===== src/rtl/mips_dunit_pkg.sv =====
`default_nettype none
// +--------------------------------------------------------------------+
// | mips_dunit_pkg: shared constants and state encoding for the loader |
// | Revision: 1.0                                                       |
// +--------------------------------------------------------------------+
package mips_dunit_pkg;

  localparam int unsigned NB_BYTE = 8;
  localparam logic [31:0] HALT_INST = 32'hFFFF_FFFF;

  typedef enum logic [1:0] {
    ST_IDLE  = 2'd0,
    ST_RECV  = 2'd1,
    ST_WRITE = 2'd2,
    ST_DONE  = 2'd3
  } loader_state_e;

endpackage
`default_nettype wire


===== src/rtl/dunit_word_assembler.sv =====
`default_nettype none
// +--------------------------------------------------------------------+
// | dunit_word_assembler: big-endian byte-to-word packer              |
// | Revision: 1.0                                                       |
// +--------------------------------------------------------------------+
module dunit_word_assembler
  import mips_dunit_pkg::*;
(
  input  logic                 i_clk,
  input  logic                 i_reset,
  input  logic                 i_clear,
  input  logic                 i_push,
  input  logic [NB_BYTE-1:0]   i_byte,
  output logic [4*NB_BYTE-1:0] o_word,
  output logic                 o_word_valid
);

  logic [3*NB_BYTE-1:0] r_shift;
  logic [1:0]           r_byte_cnt;

  always_ff @(posedge i_clk) begin
    if (i_reset || i_clear) begin
      r_shift    <= '0;
      r_byte_cnt <= 2'd0;
    end else if (i_push) begin
      r_shift    <= {r_shift[2*NB_BYTE-1:0], i_byte};
      r_byte_cnt <= r_byte_cnt + 2'd1;
    end
  end

  // The 4th byte completes the word combinationally so the owner can register it on the same edge.
  assign o_word       = {r_shift, i_byte};
  assign o_word_valid = i_push && (r_byte_cnt == 2'd3);

endmodule
`default_nettype wire


===== src/rtl/dunit_inst_loader.sv =====
`default_nettype none
// +--------------------------------------------------------------------+
// | dunit_inst_loader: UART bytes -> IF instruction memory writes      |
// | Revision: 1.0                                                       |
// +--------------------------------------------------------------------+
module dunit_inst_loader #(
  parameter int NB_REG   = 32,
  parameter int NB_WIDHT = 9
) (
  input  logic                                i_clk,
  input  logic                                i_reset,
  input  logic                                i_load_start,
  input  logic [mips_dunit_pkg::NB_BYTE-1:0]  i_rx_data,
  input  logic                                i_rx_valid,
  output logic                                o_dunit_w_en,
  output logic [NB_WIDHT-1:0]                 o_dunit_addr,
  output logic [NB_REG-1:0]                   o_dunit_data,
  output logic                                o_dunit_clk_en,
  output logic                                o_busy,
  output logic                                o_load_done,
  output logic                                o_overflow,
  output logic [NB_WIDHT-2:0]                 o_inst_count
);

  import mips_dunit_pkg::*;

  localparam logic [NB_WIDHT-1:0] c_last_addr = NB_WIDHT'((1 << NB_WIDHT) - 4);
  localparam logic [NB_WIDHT-1:0] c_addr_step = NB_WIDHT'(4);
  localparam logic [NB_WIDHT-2:0] c_cnt_one   = (NB_WIDHT-1)'(1);

  loader_state_e          r_state;
  logic                   r_w_en;
  logic [NB_WIDHT-1:0]    r_addr;
  logic [NB_REG-1:0]      r_data;
  logic                   r_clk_en;
  logic                   r_busy;
  logic                   r_load_done;
  logic                   r_overflow;
  logic [NB_WIDHT-2:0]    r_inst_count;

  logic                   w_start;
  logic                   w_push;
  logic [4*NB_BYTE-1:0]   w_word;
  logic                   w_word_valid;

  assign w_start = i_load_start && (r_state == ST_IDLE || r_state == ST_DONE);
  // Bytes landing in the WRITE cycle belong to the next word, so keep accepting them.
  assign w_push  = i_rx_valid && (r_state == ST_RECV || r_state == ST_WRITE);

  dunit_word_assembler u_assembler (
    .i_clk        (i_clk),
    .i_reset      (i_reset),
    .i_clear      (w_start),
    .i_push       (w_push),
    .i_byte       (i_rx_data),
    .o_word       (w_word),
    .o_word_valid (w_word_valid)
  );

  always_ff @(posedge i_clk) begin
    if (i_reset) begin
      r_state      <= ST_IDLE;
      r_w_en       <= 1'b0;
      r_addr       <= '0;
      r_data       <= '0;
      r_clk_en     <= 1'b1;
      r_busy       <= 1'b0;
      r_load_done  <= 1'b0;
      r_overflow   <= 1'b0;
      r_inst_count <= '0;
    end else begin
      r_w_en <= 1'b0;
      case (r_state)
        ST_IDLE, ST_DONE: begin
          if (w_start) begin
            r_state      <= ST_RECV;
            r_addr       <= '0;
            r_inst_count <= '0;
            r_load_done  <= 1'b0;
            r_overflow   <= 1'b0;
            r_busy       <= 1'b1;
            r_clk_en     <= 1'b0;
          end
        end
        ST_RECV: begin
          if (w_word_valid) begin
            r_state <= ST_WRITE;
            r_w_en  <= 1'b1;
            r_data  <= w_word;
          end
        end
        ST_WRITE: begin
          r_inst_count <= r_inst_count + c_cnt_one;
          if (r_data == HALT_INST || r_addr == c_last_addr) begin
            r_state     <= ST_DONE;
            r_load_done <= 1'b1;
            r_busy      <= 1'b0;
            r_clk_en    <= 1'b1;
            r_overflow  <= (r_data != HALT_INST);
          end else begin
            r_state <= ST_RECV;
            r_addr  <= r_addr + c_addr_step;
          end
        end
        default: r_state <= ST_IDLE;
      endcase
    end
  end

  assign o_dunit_w_en   = r_w_en;
  assign o_dunit_addr   = r_addr;
  assign o_dunit_data   = r_data;
  assign o_dunit_clk_en = r_clk_en;
  assign o_busy         = r_busy;
  assign o_load_done    = r_load_done;
  assign o_overflow     = r_overflow;
  assign o_inst_count   = r_inst_count;

endmodule
`default_nettype wire

===== config.mk =====
export PLATFORM = ihp-sg13g2
export DESIGN_NAME = dunit_inst_loader
export DESIGN_NICKNAME = d
export VERILOG_FILES = /design/src/rtl/mips_dunit_pkg.sv /design/src/rtl/dunit_word_assembler.sv /design/src/rtl/dunit_inst_loader.sv
export SDC_FILE = /design/constraint.sdc
export NUM_CORES = 1
export LEC_CHECK = 0
export ABC_AREA = 1
export BUFFER_PORTS_ARGS = -buffer_cell sg13g2_buf_2
export CORE_MARGIN = 25
export CORE_UTILIZATION = 51
export DETAILED_ROUTE_END_ITERATION = 10
export PLACE_DENSITY = 0.82
export SLEW_MARGIN = 5
export SYNTH_ARGS = -nofsm -noshare
export SYNTH_HDL_FRONTEND = slang
export SYNTH_SLANG_ARGS = --single-unit

===== constraint.sdc =====
create_clock -name i_clk -period 1.3 [get_ports i_clk]
set_input_delay 0.065 -clock i_clk [delete_from_list [all_inputs] [get_ports i_clk]]
set_output_delay 0.065 -clock i_clk [all_outputs]
set_load 0.03 [all_outputs]

## Word level (Yosys, flattened, before mapping)

Cells that the tools add are included.

- Input bits: 12
- Flip-flop bits (word level): 82

- Equality and inequality tests: 11
- Mux-type cells: 18
- Add/subtract/negate cells: 3
- Reductions and logical operators: 16
- Bitwise operators: 1

Operators by type and width:

| operator | number |
|---|---|
| $eq A32 B32 Y1 const B | 1 |
| $ne A32 B32 Y1 const B | 1 |
| $mux W9 | 2 |
| $pmux W9 S2 | 1 |
| $pmux W8 S2 | 1 |
| $add A9 B3 Y9 const B | 1 |
| $eq A9 B9 Y1 const B | 1 |
| $add A8 B1 Y8 const B | 1 |
| $mux W8 | 1 |
| $eq A2 B2 Y1 const B | 3 |
| $mux W1 | 6 |
| $mux W2 | 3 |
| $ne A2 B1 Y1 const B | 3 |
| $pmux W1 S2 | 3 |
| $pmux W2 S3 | 1 |
| $reduce_and A2 Y1 | 3 |
| $reduce_and A3 Y1 | 2 |
| $logic_or A1 B1 Y1 | 4 |
| $reduce_or A2 Y1 | 2 |
| $logic_and A1 B1 Y1 | 3 |
| $add A2 B1 Y2 const B | 1 |
| $eq A2 B1 Y1 const B | 1 |
| $logic_not A2 Y1 | 1 |
| $ne A2 B2 Y1 const B | 1 |
| other kinds (2) | 2 |

## Longest topological paths before layout

Gate-level depths: netlist of run 1.

- Word-level depth: 6
- Gate-level depth with buffers: 12
- Mapped depth without buffers: 11

## Cells and area by module

Synthesis of run 1 repeated with hierarchy kept, for this count alone.

- Cells, all modules: 440
- Area total of the unflattened synthesis: 7101.5 um2

By module, submodules not included:

| module | times used | area an instance (um2) | cells each |
|---|---|---|---|
| dunit_inst_loader | 1 | 4779.1 | 315 |
| dunit_word_assembler | 1 | 2322.4 | 125 |

## Least setup slack after synthesis of run 1

No wires, ideal clock.

- Path type: reg2reg
- Start: reg r_addr[3], in the netlist o_dunit_addr[3]
- End: reg r_overflow, in the netlist o_overflow
- Setup time: 119 ps
- Slack: 80 ps
- Clock period less this slack: 1220 ps
- Cell stages (with the launch flop): 11
- Arrival: 1102 ps
- Cell sequence: dfrbpq_1 -> nand2_1 -> nor3_1 -> nand4_1 -> nand2_1 -> nand2_1 -> buf_1 -> nand2_1 -> nand2_1 -> nand2_1 -> nor2_1

- Word-level cells in the longest chain between the ends: 4

RTL lines:

| element | line | text |
|---|---|---|
| from (decl) | dunit_inst_loader.sv:33 | `logic [NB_WIDHT-1:0] r_addr;` |
| from (signal assigned) | dunit_inst_loader.sv:102 | `r_addr <= r_addr + c_addr_step;` |
| $eq A9 B9 Y1 | dunit_inst_loader.sv:94 | `if (r_data == HALT_INST \|\| r_addr == c_last_addr) begin` |
| $logic_or A1 B1 Y1 | dunit_inst_loader.sv:94 |  |
| $ne A2 B1 Y1 (no line) | n/a |  |
| $reduce_and A3 Y1 (no line) | n/a |  |
| to (signal assigned) | dunit_inst_loader.sv:99 | `r_overflow <= (r_data != HALT_INST);` |
| to (decl) | dunit_inst_loader.sv:38 | `logic r_overflow;` |

Every way passes these cells.
A chain may end at the register's enable or synchronous reset.

## Worst setup path after layout of run 1

- Start: reg r_state[1]
- End: reg r_data[9], in the netlist o_dunit_data[9]

- Word-level cells in the longest chain between the ends: 5

RTL lines:

| element | line | text |
|---|---|---|
| from (decl) | dunit_inst_loader.sv:31 | `loader_state_e r_state;` |
| from (signal assigned) | dunit_inst_loader.sv:62 | `r_state <= ST_IDLE;` |
| from (signal assigned) | dunit_inst_loader.sv:76 | `r_state <= ST_RECV;` |
| from (signal assigned) | dunit_inst_loader.sv:87 | `r_state <= ST_WRITE;` |
| $eq A2 B1 Y1 / $eq A2 B2 Y1 (equally long branches) | dunit_inst_loader.sv:48, dunit_inst_loader.sv:73 |  |
| $logic_or A1 B1 Y1 | dunit_inst_loader.sv:48 | `assign w_push = i_rx_valid && (r_state == ST_RECV \|\| r_state == ST_WRITE);` |
| $logic_and A1 B1 Y1 | dunit_inst_loader.sv:48 |  |
| $logic_and A1 B1 Y1 | dunit_word_assembler.sv:33 | `assign o_word_valid = i_push && (r_byte_cnt == 2'd3);` |
| $reduce_and A2 Y1 (no line) * | n/a |  |
| to (signal assigned) | dunit_inst_loader.sv:89 | `r_data <= w_word;` |
| to (decl) | dunit_inst_loader.sv:34 | `logic [NB_REG-1:0] r_data;` |

Every way passes the cells marked *; elsewhere a longest branch is shown, timed or not.

==> results of run 1 <==
per-layer routing:
layer   up-vias  wire length, µm
Metal1     1689                -
Metal2     1330             6673
Metal3       70             5191
Metal4        0              503
Metal5        -                0
registers in the layout (all words and copies together), names as in the netlist:
| signal | cells |
|---|---|
| o_load_done | 1 |
| u_assembler.r_byte_cnt | 2 |
| o_dunit_addr | 7 |
| o_dunit_data | 32 |
| o_busy | 1 |
| o_overflow | 1 |
| r_state | 2 |
| o_dunit_w_en | 1 |
| u_assembler.r_shift | 24 |
| o_dunit_clk_en | 1 |
| o_inst_count | 8 |
worst max-delay path, stage by stage (launching register included):
cell	delay, ps
dfrbpq_1	190
nand2b_1	120
nand2_1	60
nand2_2	60
nor2_2	80
and2_2	130
nand2b_2	70
buf_4	110
buf_4	100
o21ai_1	120
a21oi_1	60
cells in the mapped netlist:
cell type  instances  area share
tiehi              1      0.0011
a21oi_1           65       0.090
nand4_1            2      0.0033
dfrbpq_1          80        0.60
tielo              1      0.0011
buf_2              6      0.0083
inv_2              2      0.0022
and2_1             3      0.0041
buf_1             13       0.014
o21ai_1           60       0.083
nand3_1            9       0.012
buf_4              3      0.0066
and3_1             1      0.0019
nor3_1            15       0.021
nand2_1           41       0.045
nand2b_2           1      0.0022
nor2_1            36       0.040
nand2_2            2      0.0033
inv_1             63       0.052
nor2_2             2      0.0033
nand3b_1           1      0.0019
nand2b_1           4      0.0055
nor2b_1            1      0.0014
how the worst min path moves through the flow:
| stage | start | endpoint | slack [ps] | cells after the start |
|---|---|---|---|---|
| final | i_load_start | o_inst_count[2] | 170 | 5 |
| after global routing | i_load_start | o_inst_count[2] | 180 | 5 |
| after CTS | i_rx_valid | u_assembler.r_byte_cnt[0] | 1 | 4 |
| after detailed placement | i_reset | o_dunit_w_en | 250 | 2 |
| after global placement | i_reset | o_dunit_w_en | 250 | 2 |
| after floorplan | i_rx_data[5] | u_assembler.r_shift[5] | 200 | 2 |
metrics by stage:
| step | instances | setup TNS [ps] |
|---|---|---|
| floorplan | 492 | 0 |
| global placement | 572 | 0 |
| detailed placement | 572 | -0.1996 |
| CTS | 598 | 0 |
| global route | 600 | -11.45 |
| finish | 600 | 0 |
final cells by class:
cell class,instances,area (µm²),share of cell area
Clock buffer,17,391.9,0.04629
Inverter,65,357.4,0.04222
Multi-Input combinational cell,243,2112,0.2495
Sequential cell,80,3919,0.4629
Tie cell,82,595.1,0.07030
Timing Repair Buffer,113,1090,0.1288
placed cells by master (no fill, tap or decap):
cell           count
nor2_2             4
nand2b_2           1
inv_1             63
nor2b_1            1
nand3_1            9
and3_1             1
buf_2             74
nand2b_1           4
a21oi_1           65
nor3_1            15
nand2_2            6
buf_4              5
dfrbpq_1          80
and2_2             1
tielo              2
nor2_1            34
buf_8             17
o21ai_1           60
inv_2              2
nand2_1           37
nand4_1            2
buf_1             24
tiehi             80
and2_1             2
nand3b_1           1
dlygate4sd3_1     10
cell families after synthesis:
family | after synthesis
buf+inv | 87
flops | 80
simple gates | 118
compound gates | 125
other cells | 2
power by group through the flow:
stage	Clock (mW)	Combinational, mW	Sequential, mW
floorplan	0	0.195	3.52
finish	1.51	0.344	3.47
global placement	0	0.305	3.50
detailed placement	0	0.312	3.51
CTS	1.56	0.330	3.47
global route	1.65	0.387	3.48
what timing repair did:
| action | CTS | global route |
|---|---|---|
| endpoints found under the setup margin | 1 | 54 |
| pin swaps | 0 | 3 |
| resized for setup | 1 | 20 |
| hold buffers | 9 | 1 |
| hold endpoints to repair | 17 | 1 |
| setup buffers | 0 | 1 |
==> out/results.ini, run 1 <==
[global_route]
grt-busiest-layer = Metal2
grt_pass1_wl_mm = 19.89
metal4_usage = 0
grt_max_degree = 17
grt_pass1_vias = 3208
use_metal2 = 0.1700
grt.metal3_usage = 0.1005
grtUsageTotal = 0.06565
grt.overflow.total = 0
antenna_found_initial = 0

[worst_setup_path]
worstPathArrival_ps = 1420
startpoint = r_state[1]
critPathLaunchType = flip-flop
worstSetupEndpoint = o_dunit_data[9]
cp-end-kind = flip-flop
required_ps = 1500
critPathMaxFanout = 8
r2r_start = r_state[1]
reg2reg_slack_ps = 90
worstRegToRegCells = 10
path_class = reg2reg
r2r-end = o_dunit_data[9]

[pwr]
p_sw_frac = 0.1598
clkPwrFrac = 0.284
seqPwrFrac = 0.652
p_switching_uw = 851.0
peakVddDrop_mv = 4.410
leakage_nw = 291.4
comb_power_share = 0.065
intPower_mw = 4.476
total_power_mw = 5.327
p_per_area_nw_per_um2 = 629.2

[synth]
synth_mux_area_frac = 0
seq_area_frac_synth = 0.5964
synth_area_um2 = 6572
synth_comb_area_leader = compound AO/OA/AOI/OAI gates
synth.yosys.warnings = 1
synthSimpleGateAreaFrac = 0.1452
synth_xor_area_frac = 0
avgSynthCellArea_um2 = 15.95
yosysUniqueCellTypes = 23
synth_compound_area_frac = 0.1726
syn-instance-count = 412
ys_seq_elements = 80

[drt]
wire_per_inst_um = 20.61
firstDrtPassIters = 4
drt_drc_violations_left = 0
viasPerCell = 5.148
vias = 3089
drt_wl_total_mm = 12.37
ant_nets = 0
drtIter0Drc = 172

[sta]
finalHoldViolCount = 0
slew_headroom = 0.9233
tightestPinTransition_ps = 192.4
setup_viol = 0
hold_ws_ps = 173.7
skew_ps = 4.521
fin_crit_ps = 1212
period_share = 0.9325
fmax_mhz = 824.9
setup_slack_ps = 87.77
drv_fanout = 1
maxSlewViolCount = 0

[floorplan]
dieArea_um2 = 26740
die_width_um = 163.5
io_pins = 66
std_cell_rows = 29
tap_cells = 0
core_um2 = 12370
die_h_um = 163.5
start_util = 0.5315

[clock_network]
cts-buffers-inserted = 17
clk_pin_slew_ps = 30
clkSinkCount = 80
cts_tree = built
htreeDepth = 4
clk_latency_ps = 330
clk_path_buf_depth = 2
clockRootBuffer = buf_4

[min_path]
hp-class = in2reg

[layout]
diodes = 0
n_fill_cell = 588
fin_util = 0.6847
area_growth_syn_to_layout_pct = 28.82
final_nets = 614
drive_gt1_frac = 0.1833
postLayoutCellArea_um2 = 8466

[placed_design]
portBuffers = 63
pre_cts_ws_ps = -0.1996
dpl_cell_area_um2 = 7844
place_congestion = 0.4949
dp_hpwl_mm = 9.703

[run_status]
status = finished, violations left
violations = fanout limit

[flow_run]
drv_cap = 0

Power figures use the tool's default switching activity.
==> run 2, diff against run 1 <==
Settings changed: SETUP_SLACK_MARGIN set to 0.1.
==> run 2 against run 1 <==
Largest power group unchanged. The run still ends with fanout limit unresolved. Global-route usage is 0.51 points higher. Highest routed layer unchanged. Sequential power barely moved. Critical endpoint is now o_dunit_data[3]. Critical path type unchanged. Total power up 1.6%. Non-clock buffer count increased by 11.
==> out/results.ini, run 2 (synthesis results as in run 1) <==
[clock_network]
clk_latency_ps = 330  ; about the same
clkSinkCount = 80  ; unchanged
cts-buffers-inserted = 17  ; unchanged
clk_pin_slew_ps = 30  ; about the same
clockRootBuffer = buf_4  ; unchanged
htreeDepth = 4  ; unchanged
clk_path_buf_depth = 2  ; unchanged
cts_tree = built  ; unchanged

[sta]
slew_headroom = 0.9151  ; was 0.9233
setup_viol = 0  ; unchanged
setup_slack_ps = 79.75  ; was 87.77 ps
skew_ps = 4.286  ; was 4.521 ps
drv_fanout = 1  ; unchanged
rsz0062_at_grt = yes
period_share = 0.9387  ; was 0.9325
maxSlewViolCount = 0  ; unchanged
final.setup.tns_ps = 0  ; unchanged
tightestPinTransition_ps = 212.8  ; was 192.4 ps
fmax_mhz = 819.5  ; was 824.9 MHz
fin_crit_ps = 1220  ; was 1212 ps
finalHoldViolCount = 0  ; unchanged

[run_status]
violations = fanout limit  ; unchanged
status = finished, violations left  ; unchanged

[floorplan]
tap_cells = 0  ; unchanged
die_width_um = 163.5  ; unchanged
dieArea_um2 = 26740  ; unchanged
std_cell_rows = 29  ; unchanged
core_um2 = 12370  ; unchanged
io_pins = 66  ; unchanged
die_h_um = 163.5  ; unchanged
start_util = 0.5315  ; unchanged

[drt]
wire_per_inst_um = 23.05  ; was 20.61 µm
maxUsedRoutingLayer = Metal4  ; unchanged
firstDrtPassIters = 4  ; unchanged
drtIter0Drc = 191  ; was 172
wl_metal2_mm = 8.235  ; was 6.673 mm
drt_drc_violations_left = 0  ; unchanged
vias = 3247  ; was 3089
drt_wl_total_mm = 14.09  ; was 12.37 mm
wl_metal4_um = 445  ; was 503 µm
viasPerCell = 5.314  ; was 5.148
ant_nets = 0  ; unchanged
wl_metal3_mm = 5.404  ; was 5.191 mm

[min_path]
worstHoldPathCells = 5  ; unchanged
hp-class = in2reg  ; unchanged

[flow_run]
drv_cap = 0  ; unchanged

[worst_setup_path]
path_class = reg2reg  ; unchanged
crit_family = simple AND/OR/NAND/NOR gates  ; unchanged
worstPathArrival_ps = 1430  ; was 1420 ps
critPathMaxFanout = 6  ; was 8
critPathLaunchType = flip-flop  ; unchanged
required_ps = 1510  ; was 1500 ps
worstRegToRegCells = 11  ; was 10
path_cells = inv_2, nand2_2, nand2_1, nand2_2, nor2_2, and2_2, nand2b_2, buf_8, buf_8, o21ai_1, a21oi_1  ; was nand2b_1, nand2_1, nand2_2, nor2_2, and2_2, nand2b_2, buf_4, buf_4, o21ai_1, a21oi_1
cp-end-kind = flip-flop  ; unchanged
crit_buf_inv = 3  ; was 2
cp_num_cells = 11  ; was 10
cp_slowest_stage_delay_ps = 190  ; about the same
slowest_stage = dfrbpq_2  ; was dfrbpq_1

[pwr]
p_per_area_nw_per_um2 = 615.3  ; was 629.2 nW/µm²
leakage_nw = 278.3  ; was 291.4 nW
total_power_mw = 5.414  ; was 5.327 mW
peakVddDrop_mv = 10.12  ; was 4.410 mV

[layout]
layoutNonFillerInstCount = 611  ; was 600
final_nets = 625  ; was 614
most-common-layout-cells = tiehi (80), buf_2 (72), dfrbpq_1 (69)  ; was dfrbpq_1 (80), tiehi (80), buf_2 (74)
postLayoutCellArea_um2 = 8800  ; was 8466 µm²
diodes = 0  ; unchanged
mostFrequentLayoutCell = tiehi
area_growth_syn_to_layout_pct = 33.90  ; was 28.82%
largest_register_ffs = 32  ; unchanged
drive_gt1_frac = 0.2275  ; was 0.1833

[placed_design]
dpl_cell_area_um2 = 7876  ; was 7844 µm²
place_congestion = 0.4980  ; was 0.4949
dp_hpwl_mm = 10.31  ; was 9.703 mm
portBuffers = 63  ; unchanged
pre_cts_ws_ps = -13.44  ; was -0.1996 ps
dp_cells = 574  ; was 572

[global_route]
grtUsageTotal = 0.07077  ; was 0.06565
grt_pass1_vias = 3224  ; was 3208
grt_max_degree = 17  ; unchanged
antenna_found_initial = 0  ; unchanged
grt_pass1_wl_mm = 21.05  ; was 19.89 mm
grt.overflow.total = 0  ; unchanged

==> run 2: cell count changes in the layout (fill, tap and decap cells not counted), moves of 3 or more <==
cell      before  now
dfrbpq_1      80   69
dfrbpq_2       0   11
buf_8         17   24
nor2_1        34   30
nor2_2         4    8
buf_1         24   27
==> run 2: path summary, 6_finish.rpt <==
kind | to | slack (ps) | from
min reg2reg | o_load_done | 300 | o_load_done
max | o_dunit_data[3] | 80 | r_state[0]
max reg2reg | o_dunit_data[3] | 80 | r_state[0]
min | u_assembler.r_byte_cnt[0] | 90 | i_rx_valid
==> run 2: timing repair <==
item | CTS | global route
setup buffers | 7 | 4
hold endpoints to repair | 20 | 0
resized for setup | 14 | 50
hold buffers | 9 | 0
pin swaps | 3 | 14
setup endpoints to repair | 47 | 60
gates cloned | 0 | 0
==> run 2: tightest hold or removal path, delay by kind of cell <==
kind | cells | cell delay [ps]
simple gates | 3 | 170
buf+inv | 2 | 150
==> run 2: report_power, final <==
part | internal (mW) | switching (mW)
Clock | 0.927 | 0.625
Sequential | 3.44 | 0.0388
Combinational | 0.134 | 0.249
==> run 2: final cells by class <==
cell class	count	area [µm²]
clock buffer	17	391.9
fill	562	3565
inverter	65	359.3
multi-input combinational	243	2152
sequential	80	3939
tie	82	595.1
timing repair buffer	124	1363
==> run 2: metrics by stage <==
step	hold slack (ps)	utilization
2_1_floorplan	202.9	-
3_3_place_gp	255.5	0.6370
3_5_place_dp	268.8	0.6370
4_1_cts	81.46	0.6889
5_1_grt	103.3	0.7117
6_report	94.65	0.7117
==> run 2: routing by layer <==
| layer | up-vias | GRT usage |
|---|---|---|
| Metal1 | 1721 | - |
| Metal2 | 1443 | 0.1902 |
| Metal3 | 83 | 0.1021 |
| Metal4 | 0 | 0.001197 |
| Metal5 | - | 0 |
==> run 3, diff against run 2 <==
Settings changed: ABC_AREA 1 to 0.
==> run 3 against run 2 <==
The flow still finishes with violations (fanout limit). Clock power about the same. Combinational power down 51%. Sequential power down 3%. Core utilization down 3.0 points. Sequential share of layout area down 0.16 points. Wire length up 2.0%. Global-route usage up 0.24 points. Clock skew up 8.5 ps. Synthesized cell count down 2.9%. Largest power group unchanged. Highest routed layer is now Metal5.
==> out/results.ini, run 3 <==
[floorplan]
std_cell_rows = 30  ; was 29
tap_cells = 0  ; unchanged
die_width_um = 165.1  ; was 163.5 µm
dieArea_um2 = 27260  ; was 26740 µm²
core_um2 = 12950  ; was 12370 µm²
die_h_um = 165.1  ; was 163.5 µm
io_pins = 66  ; unchanged
start_util = 0.5217  ; was 0.5315

[global_route]
antenna_found_initial = 0  ; unchanged
grt_max_degree = 17  ; unchanged
grt.overflow.total = 0  ; unchanged
grt_pass1_wl_mm = 22.05  ; was 21.05 mm
grtUsageTotal = 0.07320  ; was 0.07077
grt_pass1_vias = 3246  ; was 3224

[sta]
tightestPinTransition_ps = 213.9  ; was 212.8 ps
finalHoldViolCount = 0  ; unchanged
maxSlewViolCount = 0  ; unchanged
period_share = 0.9259  ; was 0.9387
fmax_mhz = 830.8  ; was 819.5 MHz
skew_ps = 12.80  ; was 4.286 ps
drv_fanout = 1  ; unchanged
fin_crit_ps = 1204  ; was 1220 ps
slew_headroom = 0.9147  ; was 0.9151
rsz0062_at_grt = yes  ; unchanged
setup_viol = 0  ; unchanged

[clock_network]
cts_tree = built  ; unchanged
clkSinkCount = 80  ; unchanged
clockRootBuffer = buf_4  ; unchanged
clk_path_buf_depth = 2  ; unchanged
clk_latency_ps = 340  ; was 330 ps
clk_pin_slew_ps = 30  ; about the same
htreeDepth = 4  ; unchanged
cts-buffers-inserted = 17  ; unchanged

[synth]
synth.yosys.warnings = 1  ; unchanged
synth-main-ff-cell = dfrbpq_1  ; unchanged
yosysTopAreaCell = dfrbpq_1  ; unchanged
synth_top_area_share = 0.5799  ; was 0.5964
yosysMostFrequentCell = nand2_1  ; was dfrbpq_1
syn-instance-count = 400  ; was 412
avgSynthCellArea_um2 = 16.90  ; was 15.95 µm²
seq_area_frac_synth = 0.5799  ; was 0.5964
synth_common_cells = nand2_1 (122), dfrbpq_1 (80), a21oi_1 (69)  ; was dfrbpq_1 (80), a21oi_1 (65), inv_1 (63)
yosysUniqueCellTypes = 35  ; was 23
ys_seq_elements = 80  ; unchanged
synth_area_leaders = dfrbpq_1 (58%), nand2_1 (13%), a21oi_1 (9.3%)  ; was dfrbpq_1 (60%), a21oi_1 (9.0%), o21ai_1 (8.3%)
synth_area_um2 = 6759  ; was 6572 µm²

[worst_setup_path]
worstPathArrival_ps = 1410  ; was 1430 ps
cp-end-kind = flip-flop  ; unchanged
reg2reg_slack_ps = 100  ; was 80 ps
path_class = reg2reg  ; unchanged
required_ps = 1510  ; about the same
critPathMaxFanout = 6  ; unchanged
critPathLaunchType = flip-flop  ; unchanged
r2r_start = o_dunit_data[0]  ; was r_state[0]
startpoint = o_dunit_data[0]  ; was r_state[0]

[pwr]
total_power_mw = 5.086  ; was 5.414 mW
p_per_area_nw_per_um2 = 575.6  ; was 615.3 nW/µm²
peakVddDrop_mv = 20.55  ; was 10.12 mV
leakage_nw = 308.9  ; was 278.3 nW

[drt]
drt_wl_total_mm = 14.37  ; was 14.09 mm
drtIter0Drc = 203  ; was 191
firstDrtPassIters = 4  ; unchanged
vias = 3312  ; was 3247
ant_nets = 0  ; unchanged
wire_per_inst_um = 23.59  ; was 23.05 µm
drt_drc_violations_left = 0  ; unchanged
viasPerCell = 5.438  ; was 5.314

[placed_design]
place_congestion = 0.5037  ; was 0.4980
portBuffers = 63  ; unchanged
dp_hpwl_mm = 10.98  ; was 10.31 mm

[layout]
most-common-layout-cells = nand2_1 (121), tiehi (80), a21oi_1 (69)  ; was tiehi (80), buf_2 (72), dfrbpq_1 (69)
mostFrequentLayoutCell = nand2_1  ; was tiehi
largest_register_ffs = 32  ; unchanged
area_growth_syn_to_layout_pct = 30.74  ; was 33.90%
drive_gt1_frac = 0.1905  ; was 0.2275
diodes = 0  ; unchanged
final_nets = 623  ; was 625
fin_util = 0.6821  ; was 0.7117

[min_path]
hp-start = i_load_start  ; was i_rx_valid
hp-class = in2reg  ; unchanged

[run_status]
violations = fanout limit  ; unchanged
status = finished, violations left  ; unchanged

[flow_run]
drv_cap = 0  ; unchanged

[run 3: routing by layer]
layer / share of wire / GRT usage / routed length (µm) / vias to the layer above
Metal4: 0.032 / 0.001692 / 465 / 2
Metal3: 0.38 / 0.1007 / 5508 / 87
Metal1: - / - / - / 1741
Metal5: 0.00035 / 0 / 5 / -
Metal2: 0.58 / 0.2027 / 8389 / 1482
[run 3: path summary, 6_finish.rpt]
kind,to,cells after the start
worst max-delay path,o_dunit_addr[5],7
worst min-delay path,r_state[1],3
worst max register to register,o_dunit_addr[5],7
worst min register to register,o_dunit_data[31],2
[run 3: logic make-up after synthesis]
logic type,Yosys count,synth area share
xor+xnor,7,0.01503
other cells,2,0.002148
flops,80,0.5799
simple gates,195,0.2395
buf+inv,30,0.04134
mux,1,0.002685
compound gates,85,0.1194
[run 3: final cells by class]
type                    count  area, µm²
fillers                   615       4119
flip-flops and latches     80       3941
multi-input cells         288       2560
repair buffers            137       1321
tie cells                  82      595.1
clock buffers              17      391.9
inverters                   5      27.22
[run 3: worst max-delay path, cell delays in order, from the launching register on]
cell and delay (ps):
dfrbpq_2 200, nand4_1 160, nor4_2 230, buf_1 120, nand2_2 130, buf_1 100, a22oi_1 80, a21oi_1 70
[run 3: through the flow]
step           instances  setup slack, ps  TNS, ps  instance area (µm²)  hold slack [ps]
2_1_floorplan        480            173.0        0                 7339            168.6
3_3_place_gp         559            96.78        0                 8045            217.5
3_5_place_dp         559            29.90        0                 8045            221.8
4_1_cts              592            98.36        0                 8653            3.746
5_1_grt              609           -3.056   -4.902                 8836            23.25
6_report             609            96.39        0                 8836            16.45
[run 3: report_power, final]
group	internal (mW)	total, mW	switching (mW)
logic	0.0711	0.190	0.119
clock network	0.927	1.54	0.611
registers	3.35	3.36	0.0101
total	4.35	5.09	0.739
[run 3: what timing repair did]
item                                    4_1_cts  5_1_grt
gates resized for setup                       9       15
pin swaps                                     7       12
setup buffers                                 7       17
cloned                                        0        0
hold buffers                                  9        0
endpoints found under the hold margin        19        0
endpoints found under the setup margin       15       38
